This design was run with modified .lib files in place of the original ASAP7 PDK's. Gate delays, capacitances and power were changed (see the excerpt below), so these are not the results of the original ASAP7. The PDK's .lef, .gds and wire RC files are unchanged.

`src/rtl/mips_pipe_pkg.sv`:
```
// mips_pipe_pkg: shared skid-buffer state encoding and select-width helper
package mips_pipe_pkg;
  typedef enum logic [1:0] {EMPTY = 2'd0, ONE = 2'd1, TWO = 2'd2} skid_state_t;
  function automatic int sel_width(input int n);
    return (n <= 2) ? 1 : $clog2(n);
  endfunction
endpackage

```
`src/rtl/mux_skid_nb_if.sv`:
```
// mux_skid_nb_if: handshake bus (in_data/sel/in_valid/in_ready/flush in, out_data/out_valid/out_ready/sel_err out); master = driver side, slave = buffer side
interface mux_skid_nb_if #(parameter int WIDTH = 5, parameter int NUM_IN = 2);
  import mips_pipe_pkg::*;
  localparam int SEL_W = sel_width(NUM_IN);
  logic [NUM_IN*WIDTH-1:0] in_data;
  logic [SEL_W-1:0] sel;
  logic in_valid, in_ready, flush, out_valid, out_ready, sel_err;
  logic [WIDTH-1:0] out_data;
  modport master(output in_data, sel, in_valid, flush, out_ready, input in_ready, out_data, out_valid, sel_err);
  modport slave(input in_data, sel, in_valid, flush, out_ready, output in_ready, out_data, out_valid, sel_err);
endinterface

```
`src/rtl/mux_nto1.sv`:
```
// mux_nto1: combinational NUM_IN:1 WIDTH-bit selector; data/sel in, y out (zero when out of range), bad flags sel >= NUM_IN
module mux_nto1 import mips_pipe_pkg::*; #(
  parameter int WIDTH = 5,
  parameter int NUM_IN = 2,
  localparam int SEL_W = sel_width(NUM_IN)
) (
  input  logic [NUM_IN*WIDTH-1:0] data,
  input  logic [SEL_W-1:0]        sel,
  output logic [WIDTH-1:0]        y,
  output logic                    bad
);
  logic [WIDTH-1:0] slot [NUM_IN];
  for (genvar k = 0; k < NUM_IN; k++) begin : g_slot
    assign slot[k] = data[k*WIDTH +: WIDTH];
  end
  always_comb begin
    bad = int'(sel) >= NUM_IN;
    y = '0;
    for (int i = 0; i < NUM_IN; i++) y = (int'(sel) == i) ? slot[i] : y;
  end
endmodule

```
`src/rtl/mux_skid_nb.sv`:
```
// mux_skid_nb: N:1 select into a two-entry skid buffer; clk, rst_n (sync, active-low), bus.slave carries the valid/ready handshake, flush and sel_err
module mux_skid_nb import mips_pipe_pkg::*; #(
  parameter int WIDTH = 5,
  parameter int NUM_IN = 2
) (
  input logic clk,
  input logic rst_n,
  mux_skid_nb_if.slave bus
);
  skid_state_t state;
  logic [WIDTH-1:0] main_q, skid_q, word;
  logic bad, acc, pop;
  mux_nto1 #(.WIDTH(WIDTH), .NUM_IN(NUM_IN)) u_sel (
    .data(bus.in_data), .sel(bus.sel), .y(word), .bad(bad)
  );
  assign bus.in_ready = state != TWO;
  assign bus.out_valid = state != EMPTY;
  assign bus.out_data = main_q;
  assign acc = bus.in_valid & bus.in_ready;
  assign pop = bus.out_valid & bus.out_ready;
  always_ff @(posedge clk) begin
    if (!rst_n) begin
      state <= EMPTY;
      main_q <= '0;
      skid_q <= '0;
      bus.sel_err <= 1'b0;
    end else if (bus.flush) begin
      state <= EMPTY;
    end else begin
      if (acc && bad) bus.sel_err <= 1'b1;
      case (state)
        EMPTY: if (acc) begin
          state <= ONE;
          main_q <= word;
        end
        ONE: if (acc && !pop) begin
          state <= TWO;
          skid_q <= word;
        end else if (pop && !acc) begin
          state <= EMPTY;
        end else if (acc) begin
          main_q <= word;
        end
        TWO: if (pop) begin
          state <= ONE;
          main_q <= skid_q;
        end
        default: state <= EMPTY;
      endcase
    end
  end
endmodule

```
`src/flat_wrapper.sv`:
```
// flat-port wrapper written by rule: the top's interface ports become plain ports
module mux_skid_nb_flat import mips_pipe_pkg::*;
#(
  parameter int WIDTH = 5,
  parameter int NUM_IN = 2
)
  (clk, rst_n, bus_in_data, bus_sel, bus_in_valid, bus_flush, bus_out_ready, bus_in_ready, bus_out_data, bus_out_valid, bus_sel_err);
  mux_skid_nb_if #(.WIDTH(WIDTH), .NUM_IN(NUM_IN)) bus_i ();
  input logic clk;
  input logic rst_n;
  input wire logic [$bits(bus_i.in_data)-1:0] bus_in_data;
  input wire logic [$bits(bus_i.sel)-1:0] bus_sel;
  input wire logic [$bits(bus_i.in_valid)-1:0] bus_in_valid;
  input wire logic [$bits(bus_i.flush)-1:0] bus_flush;
  input wire logic [$bits(bus_i.out_ready)-1:0] bus_out_ready;
  output wire logic [$bits(bus_i.in_ready)-1:0] bus_in_ready;
  output wire logic [$bits(bus_i.out_data)-1:0] bus_out_data;
  output wire logic [$bits(bus_i.out_valid)-1:0] bus_out_valid;
  output wire logic [$bits(bus_i.sel_err)-1:0] bus_sel_err;
  assign bus_i.in_data = bus_in_data;
  assign bus_i.sel = bus_sel;
  assign bus_i.in_valid = bus_in_valid;
  assign bus_i.flush = bus_flush;
  assign bus_i.out_ready = bus_out_ready;
  assign bus_in_ready = bus_i.in_ready;
  assign bus_out_data = bus_i.out_data;
  assign bus_out_valid = bus_i.out_valid;
  assign bus_sel_err = bus_i.sel_err;
  mux_skid_nb #(.WIDTH(WIDTH), .NUM_IN(NUM_IN)) u_core (.clk(clk), .rst_n(rst_n), .bus(bus_i));
endmodule
```
`config.mk`:
```
export PLATFORM = asap7
export DESIGN_NAME = mux_skid_nb_flat
export DESIGN_NICKNAME = d
export VERILOG_FILES = /design/src/rtl/mips_pipe_pkg.sv /design/src/rtl/mux_skid_nb_if.sv /design/src/rtl/mux_nto1.sv /design/src/rtl/mux_skid_nb.sv /design/src/flat_wrapper.sv
export SDC_FILE = /design/constraint.sdc
export NUM_CORES = 1
export LEC_CHECK = 0
export ABC_AREA = 1
export BC_NLDM_LIB_FILES = /design/modified/asap7sc7p5t_AO_RVT_FF_nldm_211120.lib /design/modified/asap7sc7p5t_INVBUF_RVT_FF_nldm_220122.lib /design/modified/asap7sc7p5t_OA_RVT_FF_nldm_211120.lib /design/modified/asap7sc7p5t_SIMPLE_RVT_FF_nldm_211120.lib /design/modified/asap7sc7p5t_SEQ_RVT_FF_nldm_220123.lib
export BUFFER_PORTS_ARGS = -buffer_cell BUFx2_ASAP7_75t_R
export CAP_MARGIN = 0
export CELL_PAD_IN_SITES_DETAIL_PLACEMENT = 0
export CELL_PAD_IN_SITES_GLOBAL_PLACEMENT = 1
export CORE_MARGIN = 2
export CORE_UTILIZATION = 40
export CORNER = BC
export DETAILED_ROUTE_END_ITERATION = 16
export PLACE_DENSITY_LB_ADDON = 0.1
export SLEW_MARGIN = 5
export SYNTH_ARGS = -nofsm -noshare
export SYNTH_HDL_FRONTEND = slang
export SYNTH_HIERARCHICAL = 1
export SYNTH_MINIMUM_KEEP_SIZE = 0
export SYNTH_SLANG_ARGS = --single-unit
```
`constraint.sdc`:
```
# times in ps, capacitances in fF
create_clock -name clk -period 170 [get_ports clk]
set_input_delay 34 -clock clk [delete_from_list [all_inputs] [get_ports clk]]
set_output_delay 34 -clock clk [all_outputs]
set_load 5 [all_outputs]
```
`asap7_excerpts/config.mk`:
```
# Excerpt of asap7/config.mk
# The design's config.mk overrides what is set with ?=.
export DONT_USE_CELLS          = *x1p*_ASAP7* *xp*_ASAP7*
export DONT_USE_CELLS          += SDF* ICG*
export IO_PLACER_H             ?= M4
export IO_PLACER_V             ?= M5
export MIN_ROUTING_LAYER       ?= M2
export MIN_CLK_ROUTING_LAYER   ?= M4
export MAX_ROUTING_LAYER       ?= M7
```
`asap7_excerpts/tech.lef`:
```
# Excerpt of asap7/lef/asap7_tech_1x_201209.lef
LAYER M1
  TYPE ROUTING ;
  DIRECTION VERTICAL ;
  PITCH 0.036 ;
  WIDTH 0.018 ;
END M1
LAYER M2
  TYPE ROUTING ;
  DIRECTION HORIZONTAL ;
  WIDTH 0.018 ;
  PITCH 0.045 0.036 ;
END M2
LAYER M3
  TYPE ROUTING ;
  DIRECTION VERTICAL ;
  PITCH 0.036 ;
  WIDTH 0.018 ;
END M3
LAYER M4
  TYPE ROUTING ;
  DIRECTION HORIZONTAL ;
  PITCH 0.048 ;
  WIDTH 0.024 ;
END M4
LAYER M5
  TYPE ROUTING ;
  DIRECTION VERTICAL ;
  PITCH 0.048 ;
  WIDTH 0.024 ;
END M5
LAYER M6
  TYPE ROUTING ;
  DIRECTION HORIZONTAL ;
  PITCH 0.064 ;
  WIDTH 0.032 ;
END M6
LAYER M7
  TYPE ROUTING ;
  DIRECTION VERTICAL ;
  PITCH 0.064 ;
  WIDTH 0.032 ;
  TYPE ROUTING ;
  DIRECTION VERTICAL ;
END M7
# Excerpt of asap7/lef/asap7sc7p5t_28_R_1x_220121a.lef
SITE asap7sc7p5t
  CLASS CORE ;
  SIZE 0.054 BY 0.270 ;
END asap7sc7p5t
```
`asap7_excerpts/setRC.tcl`:
```
# Excerpt of asap7/setRC.tcl
# Resistance in kohm and capacitance in fF, per um of wire. Final timing uses extracted values instead.
set_layer_rc -layer M2 -resistance 4.62311E-02 -capacitance 1.84542E-01
set_layer_rc -layer M3 -resistance 3.63251E-02 -capacitance 1.53955E-01
set_layer_rc -layer M4 -resistance 2.03083E-02 -capacitance 1.89434E-01
set_layer_rc -layer M5 -resistance 1.93005E-02 -capacitance 1.71593E-01
set_layer_rc -layer M6 -resistance 1.18619E-02 -capacitance 1.76146E-01
set_layer_rc -layer M7 -resistance 1.25311E-02 -capacitance 1.47030E-01
set_wire_rc -signal -resistance 3.23151E-02 -capacitance 1.73323E-01
set_wire_rc -clock -resistance 5.13971E-02 -capacitance 1.44549E-01
```
`asap7_excerpts/modified/cells.lib`:
```
/* Modified .lib (not the original ASAP7 values) */
/* An excerpt, not the whole library; the values are the modified ones that the flow read. It holds,
   for a selection of cell families, the type with the most total area after synthesis (run 1). Some
   cells of the worst setup path after synthesis (run 1) are included. Some of that path's arcs have
   their delay table, with only the index points near the path's slews and loads. The other tables
   are samples, cut to their first index points. Units and nominal conditions, the same in each
   file, are given once. Everything else is left out. */
/* /design/modified/asap7sc7p5t_AO_RVT_FF_nldm_211120.lib (modified) */
library (asap7sc7p5t_AO_RVT_FF_nldm_211120) {
  delay_model : table_lookup;
  capacitive_load_unit (1,ff);
  leakage_power_unit : "1pW";
  time_unit : "1ps";
  voltage_unit : "1V";
  nom_voltage : 0.77;
  lu_table_template (delay_template_7x7_x1) {
    variable_1 : input_net_transition;
    variable_2 : total_output_net_capacitance;
  }
  power_lut_template (power_template_7x7_x1) {
    variable_1 : input_transition_time;
    variable_2 : total_output_net_capacitance;
  }
  cell (AO21x1_ASAP7_75t_R) {
    area : 0.08748;
    pin (Y) {
      direction : output;
      function : "(A1 * A2) + (B)";
      max_capacitance : 46.08;
      timing () {
        related_pin : "A1";
        timing_sense : positive_unate;
        timing_type : combinational;
        cell_fall (delay_template_7x7_x1) {
          index_1 ("10, 20");
          index_2 ("0.72, 1.44");
          values ( \
            "13.2297, 15.0631", \
            "15.6458, 17.4943" \
          );
        }
      }
    }
    pin (A1) {
      direction : input;
      capacitance : 0.613808;
      rise_capacitance : 0.613808;
      fall_capacitance : 0.605481;
    }
    pin (A2) {
      direction : input;
      capacitance : 0.627831;
      rise_capacitance : 0.627831;
      fall_capacitance : 0.627661;
    }
    pin (B) {
      direction : input;
      capacitance : 0.628118;
      rise_capacitance : 0.62055;
      fall_capacitance : 0.628118;
    }
  }
  cell (AOI21x1_ASAP7_75t_R) {
    area : 0.11664;
    leakage_power () {
      value : 117.149;
    }
    pin (Y) {
      direction : output;
      function : "(!A1 * !B) + (!A2 * !B)";
      max_capacitance : 23.04;
      timing () {
        related_pin : "A2";
        timing_sense : negative_unate;
        timing_type : combinational;
        cell_rise (delay_template_7x7_x1) {
          index_1 ("5, 10");
          index_2 ("0.36, 0.72");
          values ( \
            "5.55999, 6.3638", \
            "6.52306, 7.37139" \
          );
        }
      }
      internal_power () {
        related_pin : "B";
        when : "(!A1 * !A2)";
        rise_power (power_template_7x7_x1) {
          index_1 ("5, 10");
          index_2 ("0.36, 0.72");
          values ( \
            "0.539168, 0.547106", \
            "0.530094, 0.534498" \
          );
        }
      }
    }
    pin (A1) {
      direction : input;
      capacitance : 1.22739;
      rise_capacitance : 1.21105;
      fall_capacitance : 1.22739;
    }
    pin (A2) {
      direction : input;
      capacitance : 1.07887;
      rise_capacitance : 1.07795;
      fall_capacitance : 1.07887;
    }
    pin (B) {
      direction : input;
      capacitance : 1.2292;
      rise_capacitance : 1.2292;
      fall_capacitance : 1.22674;
    }
  }
}
/* /design/modified/asap7sc7p5t_INVBUF_RVT_FF_nldm_220122.lib (modified) */
library (asap7sc7p5t_INVBUF_RVT_FF_nldm_211120) {
  lu_table_template (delay_template_7x7_x1) {
    variable_1 : input_net_transition;
    variable_2 : total_output_net_capacitance;
  }
  cell (BUFx12f_ASAP7_75t_R) {
    area : 0.26244;
    leakage_power () {
      value : 662.762;
    }
    pin (Y) {
      direction : output;
      function : "A";
      max_capacitance : 368.64;
      timing () {
        related_pin : "A";
        timing_sense : positive_unate;
        timing_type : combinational;
        cell_fall (delay_template_7x7_x1) {
          index_1 ("10, 20, 40");
          index_2 ("5.76, 11.52");
          values ( \
            "10.5296, 11.8583", \
            "12.8172, 14.1561", \
            "16.1305, 17.538" \
          );
        }
      }
    }
    pin (A) {
      direction : input;
      capacitance : 2.00335;
      rise_capacitance : 2.00335;
      fall_capacitance : 1.99962;
    }
  }
  cell (INVx2_ASAP7_75t_R) {
    area : 0.05832;
    leakage_power () {
      value : 106.981;
    }
    pin (Y) {
      direction : output;
      function : "!A";
      max_capacitance : 92.16;
      timing () {
        related_pin : "A";
        timing_sense : negative_unate;
        timing_type : combinational;
        cell_rise (delay_template_7x7_x1) {
          index_1 ("5, 10");
          index_2 ("1.44, 2.88");
          values ( \
            "6.21177, 8.6806", \
            "7.97236, 10.8322" \
          );
        }
      }
    }
    pin (A) {
      direction : input;
      capacitance : 1.05636;
      rise_capacitance : 1.05559;
      fall_capacitance : 1.05636;
    }
  }
}
/* /design/modified/asap7sc7p5t_OA_RVT_FF_nldm_211120.lib (modified) */
library (asap7sc7p5t_OA_RVT_FF_nldm_211120) {
  lu_table_template (delay_template_7x7_x1) {
    variable_1 : input_net_transition;
    variable_2 : total_output_net_capacitance;
  }
  cell (OAI21x1_ASAP7_75t_R) {
    area : 0.11664;
    leakage_power () {
      value : 88.8274;
    }
    pin (Y) {
      direction : output;
      function : "(!A1 * !A2) + (!B)";
      max_capacitance : 46.08;
      timing () {
        related_pin : "A1";
        timing_sense : negative_unate;
        timing_type : combinational;
        cell_rise (delay_template_7x7_x1) {
          index_1 ("5, 10, 20");
          index_2 ("0.72, 1.44, 2.88");
          values ( \
            "7.70034, 9.63544, 13.3795", \
            "9.22082, 11.1256, 14.881", \
            "11.7583, 14.1142, 18.1371" \
          );
        }
      }
    }
    pin (A1) {
      direction : input;
      capacitance : 1.32595;
      rise_capacitance : 1.32595;
      fall_capacitance : 1.31066;
    }
    pin (A2) {
      direction : input;
      capacitance : 1.15444;
      rise_capacitance : 1.15304;
      fall_capacitance : 1.15444;
    }
    pin (B) {
      direction : input;
      capacitance : 1.47541;
      rise_capacitance : 1.47475;
      fall_capacitance : 1.47541;
    }
  }
}
/* /design/modified/asap7sc7p5t_SIMPLE_RVT_FF_nldm_211120.lib (modified) */
library (asap7sc7p5t_SIMPLE_RVT_FF_nldm_250407) {
  lu_table_template (delay_template_7x7) {
    variable_1 : input_net_transition;
    variable_2 : total_output_net_capacitance;
  }
  power_lut_template (power_template_7x7) {
    variable_1 : input_transition_time;
    variable_2 : total_output_net_capacitance;
  }
  cell (NAND2x2_ASAP7_75t_R) {
    area : 0.1458;
    cell_leakage_power : 162.112;
    leakage_power () {
      value : 162.112;
    }
    pin (Y) {
      direction : output;
      function : "(!A) + (!B)";
      max_capacitance : 92.16;
      timing () {
        related_pin : "B";
        timing_sense : negative_unate;
        timing_type : combinational;
        cell_fall (delay_template_7x7) {
          index_1 ("20, 40, 80");
          index_2 ("1.44, 2.88");
          values ( \
            "6.28437, 8.2884", \
            "7.51544, 10.193", \
            "8.73128, 12.2082" \
          );
        }
      }
      internal_power () {
        related_pin : "B";
        rise_power (power_template_7x7) {
          index_1 ("5, 10, 20");
          index_2 ("1.44, 2.88, 5.76");
          values ( \
            "0.615943, 0.672199, 0.722148", \
            "0.562331, 0.611419, 0.670004", \
            "0.541074, 0.568643, 0.612245" \
          );
        }
      }
    }
    pin (A) {
      direction : input;
      capacitance : 1.80522;
      rise_capacitance : 1.80522;
      fall_capacitance : 1.75112;
    }
    pin (B) {
      direction : input;
      capacitance : 1.91071;
      rise_capacitance : 1.90744;
      fall_capacitance : 1.91071;
    }
  }
  cell (NOR2x1_ASAP7_75t_R) {
    area : 0.08748;
    cell_leakage_power : 39.9094;
    leakage_power () {
      value : 39.9094;
    }
    pin (Y) {
      direction : output;
      function : "(!A * !B)";
      max_capacitance : 46.08;
    }
    pin (A) {
      direction : input;
      capacitance : 0.882446;
      rise_capacitance : 0.852728;
      fall_capacitance : 0.882446;
    }
    pin (B) {
      direction : input;
      capacitance : 0.894394;
      rise_capacitance : 0.894394;
      fall_capacitance : 0.892806;
    }
  }
  cell (NOR2x2_ASAP7_75t_R) {
    area : 0.1458;
    pin (Y) {
      direction : output;
      function : "(!A * !B)";
      max_capacitance : 92.16;
      timing () {
        related_pin : "B";
        timing_sense : negative_unate;
        timing_type : combinational;
        cell_fall (delay_template_7x7) {
          index_1 ("20, 40, 80");
          index_2 ("2.88, 5.76");
          values ( \
            "11.3219, 15.4319", \
            "14.3571, 19.7302", \
            "18.4171, 25.5025" \
          );
        }
      }
    }
    pin (A) {
      direction : input;
      capacitance : 1.70773;
      rise_capacitance : 1.65141;
      fall_capacitance : 1.70773;
    }
    pin (B) {
      direction : input;
      capacitance : 1.80353;
      rise_capacitance : 1.80353;
      fall_capacitance : 1.80011;
    }
  }
  cell (OR2x2_ASAP7_75t_R) {
    area : 0.08748;
    cell_leakage_power : 144.179;
    leakage_power () {
      value : 144.179;
    }
    pin (Y) {
      direction : output;
      function : "(A) + (B)";
      max_capacitance : 92.16;
      timing () {
        related_pin : "A";
        timing_sense : positive_unate;
        timing_type : combinational;
        cell_rise (delay_template_7x7) {
          index_1 ("5, 10, 20");
          index_2 ("1.44, 2.88");
          values ( \
            "17.8546, 20.7987", \
            "19.8055, 22.742", \
            "23.4824, 26.4188" \
          );
        }
      }
    }
    pin (A) {
      direction : input;
      capacitance : 0.551154;
      rise_capacitance : 0.539051;
      fall_capacitance : 0.551154;
    }
    pin (B) {
      direction : input;
      capacitance : 0.54916;
      rise_capacitance : 0.54916;
      fall_capacitance : 0.548612;
    }
  }
  cell (TIELOx1_ASAP7_75t_R) {
    area : 0.04374;
    cell_leakage_power : 2.41266;
    leakage_power () {
      value : 2.41266;
    }
    pin (L) {
      direction : output;
      function : "0";
    }
  }
}
/* /design/modified/asap7sc7p5t_SEQ_RVT_FF_nldm_220123.lib (modified) */
library (asap7sc7p5t_SEQ_RVT_FF_nldm_220123) {
  lu_table_template (delay_template_7x7) {
    variable_1 : input_net_transition;
    variable_2 : total_output_net_capacitance;
  }
  power_lut_template (passive_power_template_7x1) {
    variable_1 : input_transition_time;
  }
  cell (DFFHQNx1_ASAP7_75t_R) {
    area : 0.2916;
    leakage_power () {
      value : 155.219;
    }
    pin (QN) {
      direction : output;
      function : "IQN";
      max_capacitance : 46.08;
      timing () {
        related_pin : "CLK";
        timing_sense : non_unate;
        timing_type : rising_edge;
        cell_fall (delay_template_7x7) {
          index_1 ("5, 10");
          index_2 ("1.44, 2.88");
          values ( \
            "34.3574, 39.9029", \
            "35.8244, 41.3712" \
          );
        }
      }
    }
    pin (CLK) {
      direction : input;
      capacitance : 0.600311;
      rise_capacitance : 0.595066;
      fall_capacitance : 0.600311;
      internal_power () {
        when : "(!D * !QN)";
        fall_power (passive_power_template_7x1) {
          index_1 ("5, 10, 20");
          values ( \
            "1.08031, 1.07159, 1.06383" \
          );
        }
      }
    }
    pin (D) {
      direction : input;
      capacitance : 0.714552;
      rise_capacitance : 0.714552;
      fall_capacitance : 0.712144;
    }
    ff (IQN,IQNN) {
      clocked_on : "CLK";
      next_state : "!D";
    }
  }
}
```
Results with the modified .lib:
### Word-level counts from Yosys, hierarchy flattened

Cells that the tools add are included.

* register bits after elaboration: 12
* latch bits: 0
* RAM bits: 0
* bits in read-only memories: 0
* output and inout port bits: 8
* word-level logic and storage cells: 37
* memories kept: 0

* $add $sub $neg: 0
* multiply operators: 0
* divide/modulo/power cells: 0
* $lt $le $gt $ge: 0
* equality and inequality tests: 8
* shift operators: 0
* multiplexer cells: 11
* bitwise gates (word level): 4
* reduce and logical (&&, ||, !) cells: 11

Operators by type and width (number)
* $mux 5: 5
* $pmux 5 s3: 1
* $mux 2: 4
* $ne 2x2->1 const B: 3
* $pmux 2 s3: 1
* $reduce_and 3->1: 2
* $reduce_and 5->1: 1
* $ne 2x1->1 const B: 2
* $ne 3x1->1 const B: 1
* $reduce_bool 3->1: 1
* $and 1x1->1: 2
* $eq 2x1->1 const B: 1
* $eq 2x2->1 const B: 1
* $logic_and 1x1->1: 2
* $logic_not 1->1: 2
* $logic_not 2->1: 1
* $not 1->1: 2
* $reduce_bool 2->1: 1
* $reduce_or 2->1: 1

### Longest topological paths before layout

Gate-level depths: netlist (run 1).

* depth after elaboration: 7
* depth in mapped cells: 9
* mapped depth without buffers: 8

### By module

Netlist (run 1), hierarchy kept.

Modules (own cells, without submodules)
* mux_skid_nb: times used 1, cells each 102, area an instance 13.618 µm²
* mux_nto1: times used 1, cells each 19, area an instance 2.464 µm²

### Worst setup path after synthesis (run 1)

No wires, ideal clock.

* kind: flip-flop to flip-flop
* start: register u_core.state[1]
* end: register u_core.skid_q[0]
* library setup time: 14.2 ps
* arrival time: 118.7 ps
* data required time: 155.8 ps
* slack: 37.1 ps
* stages on the path, launching flop included: 8
* path buffers: 1
* clock period less this slack: 132.9 ps
* cells stage by stage: DFFHQNx1 BUFx12f NAND2x2 NAND2x2 NAND2x2 NOR2x2 AO21x1 AOI21x1

* word-level cells in the longest chain between the ends: 5
* elaborated cells on any way between the ends: 8

Ends and longest elaborated chain
* from (decl): RTL line mux_skid_nb.sv:10 `skid_state_t state;`
* from (signal assigned): RTL line mux_skid_nb.sv:23 `state <= EMPTY;`
* from (signal assigned): RTL line mux_skid_nb.sv:28 `state <= EMPTY;`
* from (signal assigned): RTL line mux_skid_nb.sv:33 `state <= ONE;`
* $reduce_bool 2->1: RTL line mux_skid_nb.sv:17 `assign bus.out_valid = state != EMPTY;`
* named net bus_out_valid: RTL line flat_wrapper.sv:18 `output wire logic [$bits(bus_i.out_valid)-1:0] bus_out_valid;`
* $and 1x1->1: RTL line mux_skid_nb.sv:20 `assign pop = bus.out_valid & bus.out_ready;`
* $logic_not 1->1: RTL line mux_skid_nb.sv:36 `ONE: if (acc && !pop) begin`
* $logic_and 1x1->1: RTL line mux_skid_nb.sv:36
* $reduce_and 3->1 (no source line)
* to (signal assigned): RTL line mux_skid_nb.sv:38 `skid_q <= word;`
* to (decl): RTL line mux_skid_nb.sv:11 `logic [WIDTH-1:0] main_q, skid_q, word;`

The timed path passes the listed nets, and every way through them passes these cells.
A chain may end at the register's enable or synchronous reset.

### Worst setup path in the final report (run 1)

* start: register u_core.state[1]
* end: output port bus_in_ready

* word-level cells in the longest chain between the ends: 1

Ends and longest elaborated chain
* $ne 2x2->1: RTL line mux_skid_nb.sv:16 `assign bus.in_ready = state != TWO;`
* to (decl): RTL line flat_wrapper.sv:16 `output wire logic [$bits(bus_i.in_ready)-1:0] bus_in_ready;`

Every way passes these cells.

### Cells and area after synthesis (run 1), for the excerpt's cell types

Cells by type
* DFFHQNx1: number 13, total area 3.791 µm²
* NAND2x2: number 17, total area 2.479 µm²
* AOI21x1: number 14, total area 1.633 µm²
* BUFx12f: number 4, total area 1.050 µm²
* AO21x1: number 11, total area 0.962 µm²
* NOR2x1: number 7, total area 0.612 µm²
* OAI21x1: number 5, total area 0.583 µm²
* INVx2: number 7, total area 0.408 µm²
* NOR2x2: number 1, total area 0.146 µm²
* OR2x2: number 1, total area 0.087 µm²
* TIELOx1: number 1, total area 0.044 µm²
* other types (11): number 40, total area 4.287 µm²
* all cells: number 121, total area 16.082 µm²

### Cell delays on the worst setup path before layout (run 1)

No wires, ideal clock.

* kind: flip-flop to flip-flop
* clock arrival at the launching flip-flop: 0.0 ps

Arcs
* DFFHQNx1: pins CLK->QN, transitions rise->fall, slew at the input 0.0 ps, load 2.00 fF, cell delay 35.0 ps, arrival at the output 35.0 ps
* BUFx12f: pins A->Y, transitions fall->fall, slew at the input 19.4 ps, load 8.72 fF, cell delay 13.4 ps, arrival at the output 48.4 ps
* NAND2x2: pins A->Y, transitions fall->rise, slew at the input 6.3 ps, load 7.46 fF, cell delay 13.4 ps, arrival at the output 61.8 ps
* NAND2x2: pins B->Y, transitions rise->fall, slew at the input 22.5 ps, load 2.65 fF, cell delay 8.2 ps, arrival at the output 70.0 ps
* NAND2x2: pins A->Y, transitions fall->rise, slew at the input 10.6 ps, load 6.55 fF, cell delay 13.6 ps, arrival at the output 83.6 ps
* NOR2x2: pins B->Y, transitions rise->fall, slew at the input 20.5 ps, load 3.69 fF, cell delay 12.6 ps, arrival at the output 96.2 ps
* AO21x1: pins A1->Y, transitions fall->fall, slew at the input 16.1 ps, load 1.08 fF, cell delay 15.6 ps, arrival at the output 111.8 ps
* AOI21x1: pins A2->Y, transitions fall->rise, slew at the input 7.6 ps, load 0.71 fF, cell delay 6.9 ps, arrival at the output 118.7 ps

* arrival time: 118.7 ps
* data required time: 155.8 ps
* slack: 37.1 ps

Results with the modified .lib:
==> results of run 1 <==
==> metrics by stage <==
step | area (um2) | std cells | setup WS, ps | hold slack [ps]
floorplan | 16.08 | 121 | 37.10 | 35.32
global placement | 18.14 | 186 | 32.30 | 41.27
detailed placement | 18.14 | 186 | 30.77 | 41.10
CTS | 18.40 | 190 | 6.834 | 18.68
global route | 18.40 | 190 | 2.927 | 18.64
finish | 18.40 | 190 | 6.840 | 19.32
==> logic make-up (layout without fill, tap and decap cells) <==
family	after synthesis	count (layout)
buffers and inverters	23	48
AND/OR/NAND/NOR	52	52
AO/OA/AOI/OAI	32	32
other	1	1
flip-flops	13	13
==> area by class of cell <==
type / count / area share, %
Tap cell: 44 / 6.973
Timing Repair Buffer: 28 / 11.49
Inverter: 16 / 5.705
Sequential cell: 13 / 20.60
Tie cell: 1 / 0.2377
Clock inverter: 1 / 0.2377
Clock buffer: 3 / 1.189
Multi-Input combinational cell: 84 / 53.57
==> layout by cell type, fill, tap and decap left out, types with 5 or more instances in the layout <==
master,Yosys,layout
OAI21x1,5,5
AO21x1,11,11
NAND2x1,16,16
DFFHQNx1,13,13
NOR2x1,7,7
INVx2,7,7
INVx1,6,7
NAND3x1,9,9
BUFx3,0,5
AOI21x1,14,14
BUFx2,2,26
NAND2x2,17,17
==> registers in the layout, indices dropped and copies added, names as in the netlist <==
register and flops:
u_core/skid_q 5, u_core/state 2, u_core/bus.sel_err 1, u_core/bus.out_data 5
==> path summary, 6_finish.rpt <==
kind              slack [ps]                             endpoint  depth (start not counted)
setup / recovery           7                         bus_in_ready                          5
hold / removal            19      u_core/bus.sel_err$_SDFFE_PN0P_                          2
setup reg to reg          33  u_core/bus.out_data[3]$_SDFFE_PN0P_                          7
hold reg to reg           42        u_core/skid_q[1]$_SDFFE_PN0P_                          2
==> worst max-delay path: stages (launching register included) <==
cell,delay [ps]
DFFHQNx1,35
BUFx3,16
INVx6,9
NAND2x2,8
BUFx3,17
BUFx2,17
==> metal layers <==
| layer | up-vias | share of wire [%] | routed length [um] |
|---|---|---|---|
| M1 | 431 | - | - |
| M2 | 509 | 41 | 105 |
| M3 | 37 | 45 | 116 |
| M4 | 18 | 7.0 | 18 |
| M5 | 0 | 6.6 | 17 |
| M6 | 0 | 0 | 0 |
| M7 | - | 0 | 0 |
==> synthesized netlist by cell type <==
library cell | count | area, um2
INVx11 | 1 | 0.1895
INVx2 | 7 | 0.4082
NAND2x2 | 17 | 2.479
INVx6 | 1 | 0.1166
NOR2x2 | 1 | 0.1458
NAND3x1 | 9 | 1.443
AO32x1 | 1 | 0.1166
NAND2x1 | 16 | 1.400
BUFx6f | 1 | 0.1458
INVx3 | 1 | 0.07290
NOR3x2 | 1 | 0.2916
OA21x2 | 1 | 0.1021
INVx1 | 6 | 0.2624
BUFx12f | 4 | 1.050
OR2x2 | 1 | 0.08748
AO21x1 | 11 | 0.9623
OAI21x1 | 5 | 0.5832
BUFx2 | 2 | 0.1458
AOI21x1 | 14 | 1.633
TIELOx1 | 1 | 0.04374
NOR2x1 | 7 | 0.6124
DFFHQNx1 | 13 | 3.791
==> power by group through the flow <==
stage	registers, mW	logic (mW)	clock network (mW)
after CTS	0.181	0.0939	0.0744
after floorplan	0.187	0.0798	0
after detailed placement	0.186	0.0938	0
final	0.181	0.0929	0.0719
after global placement	0.186	0.0935	0
after global routing	0.181	0.0973	0.0776
==> impl_metrics.env, run 1 <==
export IMPL_status="finished, final reports clean"
export IMPL_final_hold_violation_count=0
export IMPL_overflow=0
export IMPL_path_class="flop to output pin"
export IMPL_grt_pass1_vias=992
export IMPL_via_per_inst=5.237
export IMPL_core_um2=37.21
export IMPL_cts_tree="done"
export IMPL_n_fill_cell=223
export IMPL_postSynthAreaPerCell_um2=0.1329
export IMPL_die_w_um=10.34
export IMPL_combPwrFrac_pct=26.9
export IMPL_max_vdd_ir_drop_v=0.004217
export IMPL_routedWlPerCell_um=1.358
export IMPL_leakagePower_nw=13.51
export IMPL_use_m2_pct=6.476
export IMPL_fin_util_pct=49.45
export IMPL_synth_fa_ha_area_share_pct=0
export IMPL_drt_iter0_markers=14
export IMPL_syn_cell_area_um2=16.08
export IMPL_yosys_area_share_simple_pct=40.16
export IMPL_regArea_um2=3.791
export IMPL_p_int_mw=0.2513
export IMPL_postRouteAntennaNets=0
export IMPL_post_cts_repair_setup_buffers=0
export IMPL_synth_compound_area_share_pct=21.12
export IMPL_clockBufferDepth=2
export IMPL_synthesis_nets=137
export IMPL_cap_violations=0
export IMPL_min_period_ps=163.2
export IMPL_wirelength_um=258
export IMPL_power_switching_share_pct=27.26
export IMPL_pwr_share_seq_pct=52.3
export IMPL_tns_ps=0
export IMPL_rows=22
export IMPL_insertion_delay_ps=23
export IMPL_cts_hold_buf=0
export IMPL_grt_util_m3_pct=5.653
export IMPL_htreeDepth=1
export IMPL_fin_skew_ps=1.581
export IMPL_max_freq_mhz=6129
export IMPL_finalSetupViolations=0
export IMPL_grt_max_degree=14
export IMPL_yosys_warnings=34
export IMPL_grt_first_pass_wirelength_um=449
export IMPL_hp_start="rst_n"
export IMPL_end_kind="output pin"
export IMPL_crit_path_start_kind="flop"
export IMPL_synth_comb_area_leader="simple AND/OR/NAND/NOR gates"
export IMPL_dp_hpwl_um=229.9
export IMPL_cts_sinks=13
export IMPL_hold_class="primary input to flop"
export IMPL_slew_headroom_pct=87.34
export IMPL_path_clk_slew_ps=14
export IMPL_io_pins=24
export IMPL_remaining_drc_errors=0
export IMPL_grt_util_all_layers_pct=3.175
export IMPL_busiest_layer="M2"
export IMPL_synthCells=121
export IMPL_globalplace_congestion=0.4893
export IMPL_die_area_um2=106.9
export IMPL_r2r_start="u_core/state[1]$_SDFFE_PP0P_"
export IMPL_cts_buffers=3
export IMPL_cts_root_buffer="BUFx2"
export IMPL_ys_ff_latch=13
export IMPL_period_share_pct=95.98
export IMPL_final_nets=163
export IMPL_drive_above_1_share_pct=42.47
export IMPL_synth_xor_area_share_pct=0
export IMPL_maxSlewViolCount=0
export IMPL_cts_resized=0
export IMPL_port_buffers=23
export IMPL_areaGrowthSynthToFinish_pct=14.41
export IMPL_finalPower_mw=0.3455
export IMPL_synth_cell_types=22
export IMPL_vias=995
export IMPL_rsz0062_at_grt="no"
export IMPL_cp_data_required_time_ps=136
export IMPL_cp_startpoint="u_core/state[1]$_SDFFE_PP0P_"
export IMPL_die_h_um=10.34
export IMPL_clkPwrFrac_pct=20.8
export IMPL_diodes=0
export IMPL_grtUsagem4_pct=1.969
export IMPL_power_switching_mw=0.09419
export IMPL_multi_input_area_um2=9.856
export IMPL_cp_data_arrival_time_ps=129
export IMPL_dr_pass1_iters=2
export IMPL_worst_pin_slew_ps=40.53
export IMPL_power_density_nw_per_um2=18780
export IMPL_start_util_pct=43.22
export IMPL_cp_max_fo=13
export IMPL_ys_seq_area_share_pct=23.57
No activity file was read; power rests on OpenSTA's default activity.
==> run 2: changes to the inputs <==
Settings changed: SYNTH_HIERARCHICAL 1 to not set, SYNTH_MINIMUM_KEEP_SIZE 0 to not set.
Results with the modified .lib:
==> run 2 against run 1 <==
  * Worst hold slack improved by 11 ps
  * Global-route usage about the same
  * Clock skew fell by 0.44 ps
  * Critical path depth shrank 2
  * Area after synthesis fell by 20%
  * Via count down 13%
  * Largest power group unchanged
==> impl_metrics.env, run 2 <==
export IMPL_status="finished, final reports clean"
export IMPL_ys_seq_area_share_pct=27.18
export IMPL_port_buffers=22
export IMPL_die_h_um=9.673
export IMPL_leakagePower_nw=10.47
export IMPL_cts_resized=0
export IMPL_rr_worst_depth=5
export IMPL_remaining_drc_errors=0
export IMPL_drive_above_1_share_pct=27.94
export IMPL_max_vdd_ir_drop_v=0.008720
export IMPL_period_share_pct=89.64
export IMPL_max_freq_mhz=6562
export IMPL_diodes=0
export IMPL_end_kind="output pin"
export IMPL_fin_util_pct=51.59
export IMPL_dp_hpwl_um=194.9
export IMPL_layout_commonest_cell="NAND2x1"
export IMPL_globalplace_congestion=0.4992
export IMPL_grt_first_pass_wirelength_um=384
export IMPL_hp_start="bus_in_valid"
export IMPL_synthCells=114
export IMPL_cts_hold_buf=0
export IMPL_hold_ws_ps=29.95
export IMPL_yosys_warnings=1
export IMPL_synthFlopType="DFFHQNx1"
export IMPL_path_class="flop to output pin"
export IMPL_postRouteAntennaNets=0
export IMPL_tns_ps=0
export IMPL_yosys_area_top_type_share_pct=30.58
export IMPL_start_util_pct=42.45
export IMPL_grt_pass1_vias=876
export IMPL_wl_m4_um=34
export IMPL_ys_ff_latch=12
export IMPL_fin_skew_ps=1.141
export IMPL_drt_iter0_markers=16
export IMPL_clockBufferDepth=2
export IMPL_hold_class="primary input to flop"
export IMPL_rows=20
export IMPL_post_cts_repair_setup_buffers=0
export IMPL_yosys_top_cells_area="NAND2x1 (31%), DFFHQNx1 (27%), NOR2x2 (6.8%)"
export IMPL_min_period_ps=152.4
export IMPL_finalSetupViolations=0
export IMPL_dpl_cell_area_um2=15.43
export IMPL_routedWlPerCell_um=1.244
export IMPL_synth_cell_types=14
export IMPL_cts_root_buffer="BUFx2"
export IMPL_rsz0062_at_grt="no"
export IMPL_synthesis_nets=130
export IMPL_grt_util_all_layers_pct=3.220
export IMPL_cts_buffers=3
export IMPL_die_area_um2=93.57
export IMPL_cp_data_required_time_ps=136
export IMPL_via_per_inst=4.892
export IMPL_worst_pin_slew_ps=61.12
export IMPL_crit_path_start_kind="flop"
export IMPL_r2r_start="u_core.state[0]$_SDFFE_PP0P_"
export IMPL_cp_max_fo=8
export IMPL_areaGrowthSynthToFinish_pct=21.52
export IMPL_wl_m3_um=93
export IMPL_wl_m2_um=79
export IMPL_cts_sinks=12
export IMPL_maxSlewViolCount=0
export IMPL_vias=861
export IMPL_holdPathStages=3
export IMPL_htreeDepth=1
export IMPL_cp_data_arrival_time_ps=118
export IMPL_synth_most_common_cell="NAND2x1"
export IMPL_core_um2=30.33
export IMPL_cap_violations=0
export IMPL_cts_tree="done"
export IMPL_final_nets=154
export IMPL_synth_top_area_cell="NAND2x1"
export IMPL_power_density_nw_per_um2=19510
export IMPL_final_cell_mix="NAND2x1 (45), BUFx2 (25), INVx1 (14)"
export IMPL_stdcell_area_um2=15.64
export IMPL_cp_startpoint="u_core.state[1]$_SDFFE_PP0P_"
export IMPL_grt_max_degree=11
export IMPL_synth_top_cells_by_count="NAND2x1 (45), INVx1 (14), DFFHQNx1 (12), NOR2x1 (7)"
export IMPL_dr_pass1_iters=3
export IMPL_insertion_delay_ps=22
export IMPL_final_hold_violation_count=0
export IMPL_async_reset_ff_share_pct=0
export IMPL_postSynthAreaPerCell_um2=0.1129
export IMPL_finalPower_mw=0.3051
export IMPL_io_pins=24
export IMPL_wirelength_um=219
export IMPL_slew_headroom_pct=80.90
export IMPL_die_w_um=9.673
export IMPL_highest_layer="M5"
export IMPL_syn_cell_area_um2=12.87
export IMPL_path_clk_slew_ps=13
export IMPL_overflow=0
## run 2: critical path, cell delays in order (launching register included)
cell and delay (ps):
DFFHQNx1 45, INVx3 13, NAND2x2 17, BUFx2 19
## run 2: layout make-up
type,count,area [um2]
repair buffers,22,1.604
inverters,18,0.8748
flip-flops and latches,12,3.499
clock buffers,3,0.2187
multi-input cells,80,8.238
fillers,168,14.68
tie cells,1,0.04374
well taps,40,1.166
## run 2: worst paths after layout
check | slack [ps] | end
worst min-delay path | 30 | u_core.state[0]$_SDFFE_PP0P_
worst max register to register | 30 | u_core.skid_q[2]$_SDFFE_PN0P_
worst max-delay path | 18 | bus_in_ready
worst min register to register | 40 | u_core.skid_q[4]$_SDFFE_PN0P_
## run 2: layer usage
layer	vias to the layer above	GRT usage, %
M7	-	0
M6	0	0
M5	0	1.305
M4	13	2.931
M3	41	5.647
M2	423	6.084
M1	384	-
## run 2: cell families after synthesis
| kind of cell | Yosys count | share of synthesized area, % |
|---|---|---|
| and+or+nand+nor | 66 | 51.76 |
| other | 1 | 0.3398 |
| AOI/OAI and AO/OA | 14 | 12.23 |
| DFF | 12 | 27.18 |
| buffers and inverters | 21 | 8.494 |
## run 2: through the flow
stage                     setup slack (ps)  std cells
after detailed placement             30.39        173
after global routing                 12.68        176
final                                17.60        176
after floorplan                      34.39        114
after global placement               31.09        173
after CTS                            17.30        176
## run 2: power breakdown
part	switching, mW	total, mW	internal [mW]
Sequential	0.00284	0.169	0.166
Combinational	0.0415	0.0709	0.0294
Clock	0.0364	0.0655	0.0292
==> run 3: changes to the inputs <==
Settings changed: CTS_CLUSTER_DIAMETER set to 30, RECOVER_POWER set to 50.
Results with the modified .lib:
==> run 3 against run 2 <==
  * Sequential cell count is the same
  * Register-to-register slack lost 5 ps
  * Largest cell class unchanged
  * Critical path type unchanged
  * Highest routed layer unchanged
  * Largest power group unchanged
  * Routed wire length grew 0.46%
  * Utilization shrank 0.19 points
  * Sequential share of layout area grew 0.084 points
  * Via count grew 0.12%
==> impl_metrics.env, run 3 (synthesized netlist as in run 2, its figures left out) <==
export IMPL_n_fill_cell=169
export IMPL_die_w_um=9.673
export IMPL_via_per_inst=4.898
export IMPL_max_freq_mhz=6564
export IMPL_combPwrFrac_pct=23.1
export IMPL_power_switching_share_pct=26.37
export IMPL_tns_ps=0
export IMPL_remaining_drc_errors=0
export IMPL_power_density_nw_per_um2=19540
export IMPL_layout_commonest_cell="NAND2x1"
export IMPL_cts_hold_buf=0
export IMPL_port_buffers=22
export IMPL_grt_first_pass_wirelength_um=384
export IMPL_wl_m3_um=93
export IMPL_wl_m2_um=79
export IMPL_dp_hpwl_um=194.9
export IMPL_hold_ws_ps=30.02
export IMPL_pwr_share_seq_pct=55.4
export IMPL_power_switching_mw=0.08033
export IMPL_cap_violations=0
export IMPL_core_um2=30.33
export IMPL_routedWlPerCell_um=1.250
export IMPL_hold_class="primary input to flop"
export IMPL_cp_data_required_time_ps=136
export IMPL_crit_path_start_kind="flop"
export IMPL_diodes=0
export IMPL_cp_data_arrival_time_ps=118
export IMPL_overflow=0
export IMPL_finalPower_mw=0.3046
export IMPL_cts_resized=0
export IMPL_vias=862
export IMPL_drt_iter0_markers=15
export IMPL_grt_pass1_vias=876
export IMPL_slew_headroom_pct=80.90
export IMPL_rows=20
export IMPL_period_share_pct=89.62
export IMPL_drive_above_1_share_pct=27.21
export IMPL_clockBufferDepth=2
export IMPL_end_kind="output pin"
export IMPL_cp_max_fo=8
export IMPL_wl_m4_um=34
export IMPL_wirelength_um=220
export IMPL_fin_ws_ps=17.65
export IMPL_areaGrowthSynthToFinish_pct=21.07
export IMPL_die_area_um2=93.57
export IMPL_leakagePower_nw=10.39
export IMPL_path_class="flop to output pin"
export IMPL_status="finished, final reports clean"
export IMPL_rsz0062_at_grt="no"
export IMPL_postRouteAntennaNets=0
export IMPL_maxSlewViolCount=0
export IMPL_min_period_ps=152.3
export IMPL_htreeDepth=1
export IMPL_grt_util_all_layers_pct=3.220
export IMPL_path_clk_slew_ps=13
export IMPL_cts_sinks=12
export IMPL_final_hold_violation_count=0
export IMPL_fin_skew_ps=1.066
export IMPL_grt_max_degree=11
export IMPL_regArea_um2=3.499
export IMPL_post_cts_repair_setup_buffers=0
export IMPL_io_pins=24
export IMPL_cts_root_buffer="BUFx2"
export IMPL_clkPwrFrac_pct=21.5
export IMPL_start_util_pct=42.45
export IMPL_final_cell_mix="NAND2x1 (46), BUFx2 (25), INVx1 (14)"
export IMPL_globalplace_congestion=0.4992
export IMPL_multi_input_area_um2=8.179
export IMPL_max_vdd_ir_drop_v=0.008691
export IMPL_pre_cts_ws_ps=30.39
export IMPL_p_int_mw=0.2242
export IMPL_cts_tree="done"
export IMPL_dr_pass1_iters=3
export IMPL_worst_pin_slew_ps=61.12
export IMPL_insertion_delay_ps=22
export IMPL_final_nets=154
export IMPL_finalSetupViolations=0
export IMPL_die_h_um=9.673
export IMPL_cts_buffers=3
-- run 3: changes by cell type in the layout (fill, tap and decap cells not counted) --
| cell | previous run | this run |
|---|---|---|
| NAND2x1 | 45 | 46 |
| NAND2x2 | 3 | 2 |
-- run 3: path summary, 6_finish.rpt --
kind | startpoint | to | slack (ps) | cells past startpoint
max | u_core.state[1]$_SDFFE_PP0P_ | bus_in_ready | 18 | 3
min | bus_in_valid | u_core.state[0]$_SDFFE_PP0P_ | 30 | 3
max reg2reg | u_core.state[1]$_SDFFE_PP0P_ | u_core.bus.out_data[3]$_SDFFE_PN0P_ | 24 | 6
min reg2reg | u_core.skid_q[4]$_SDFFE_PN0P_ | u_core.skid_q[4]$_SDFFE_PN0P_ | 40 | 2
-- run 3: layout make-up --
class	count	share of cell area, %
Sequential cell	12	22.45
Tie cell	1	0.2806
Multi-Input combinational cell	80	52.48
Inverter	18	5.613
Tap cell	40	7.484
Timing Repair Buffer	22	10.29
Clock buffer	3	1.403
-- run 3: through the flow --
stage	cells	util (%)	cell area (um2)
floorplan	114	-	12.87
global placement	173	50.87	15.43
detailed placement	173	50.87	15.43
CTS	176	51.59	15.64
global route	176	51.39	15.59
finish	176	51.39	15.59
-- run 3: per-layer routing --
metal	vias to the layer above	part of all wire [%]	GRT usage [%]
M7	-	0	0
M6	0	0	0
M5	0	5.5	1.305
M4	13	15	2.931
M3	42	42	5.647
M2	423	36	6.084
M1	384	-	-
-- run 3: power groups by stage --
stage	Sequential, mW	Clock, mW	Combinational (mW)
floorplan	0.173	0	0.0549
global route	0.169	0.0710	0.0741
finish	0.169	0.0655	0.0703
detailed placement	0.174	0	0.0719
CTS	0.169	0.0674	0.0720
global placement	0.174	0	0.0714
-- run 3: worst max-delay path, cell delays in order (launching register included) --
cell      delay (ps)
DFFHQNx1          45
INVx3             13
NAND2x2           17
BUFx2             19
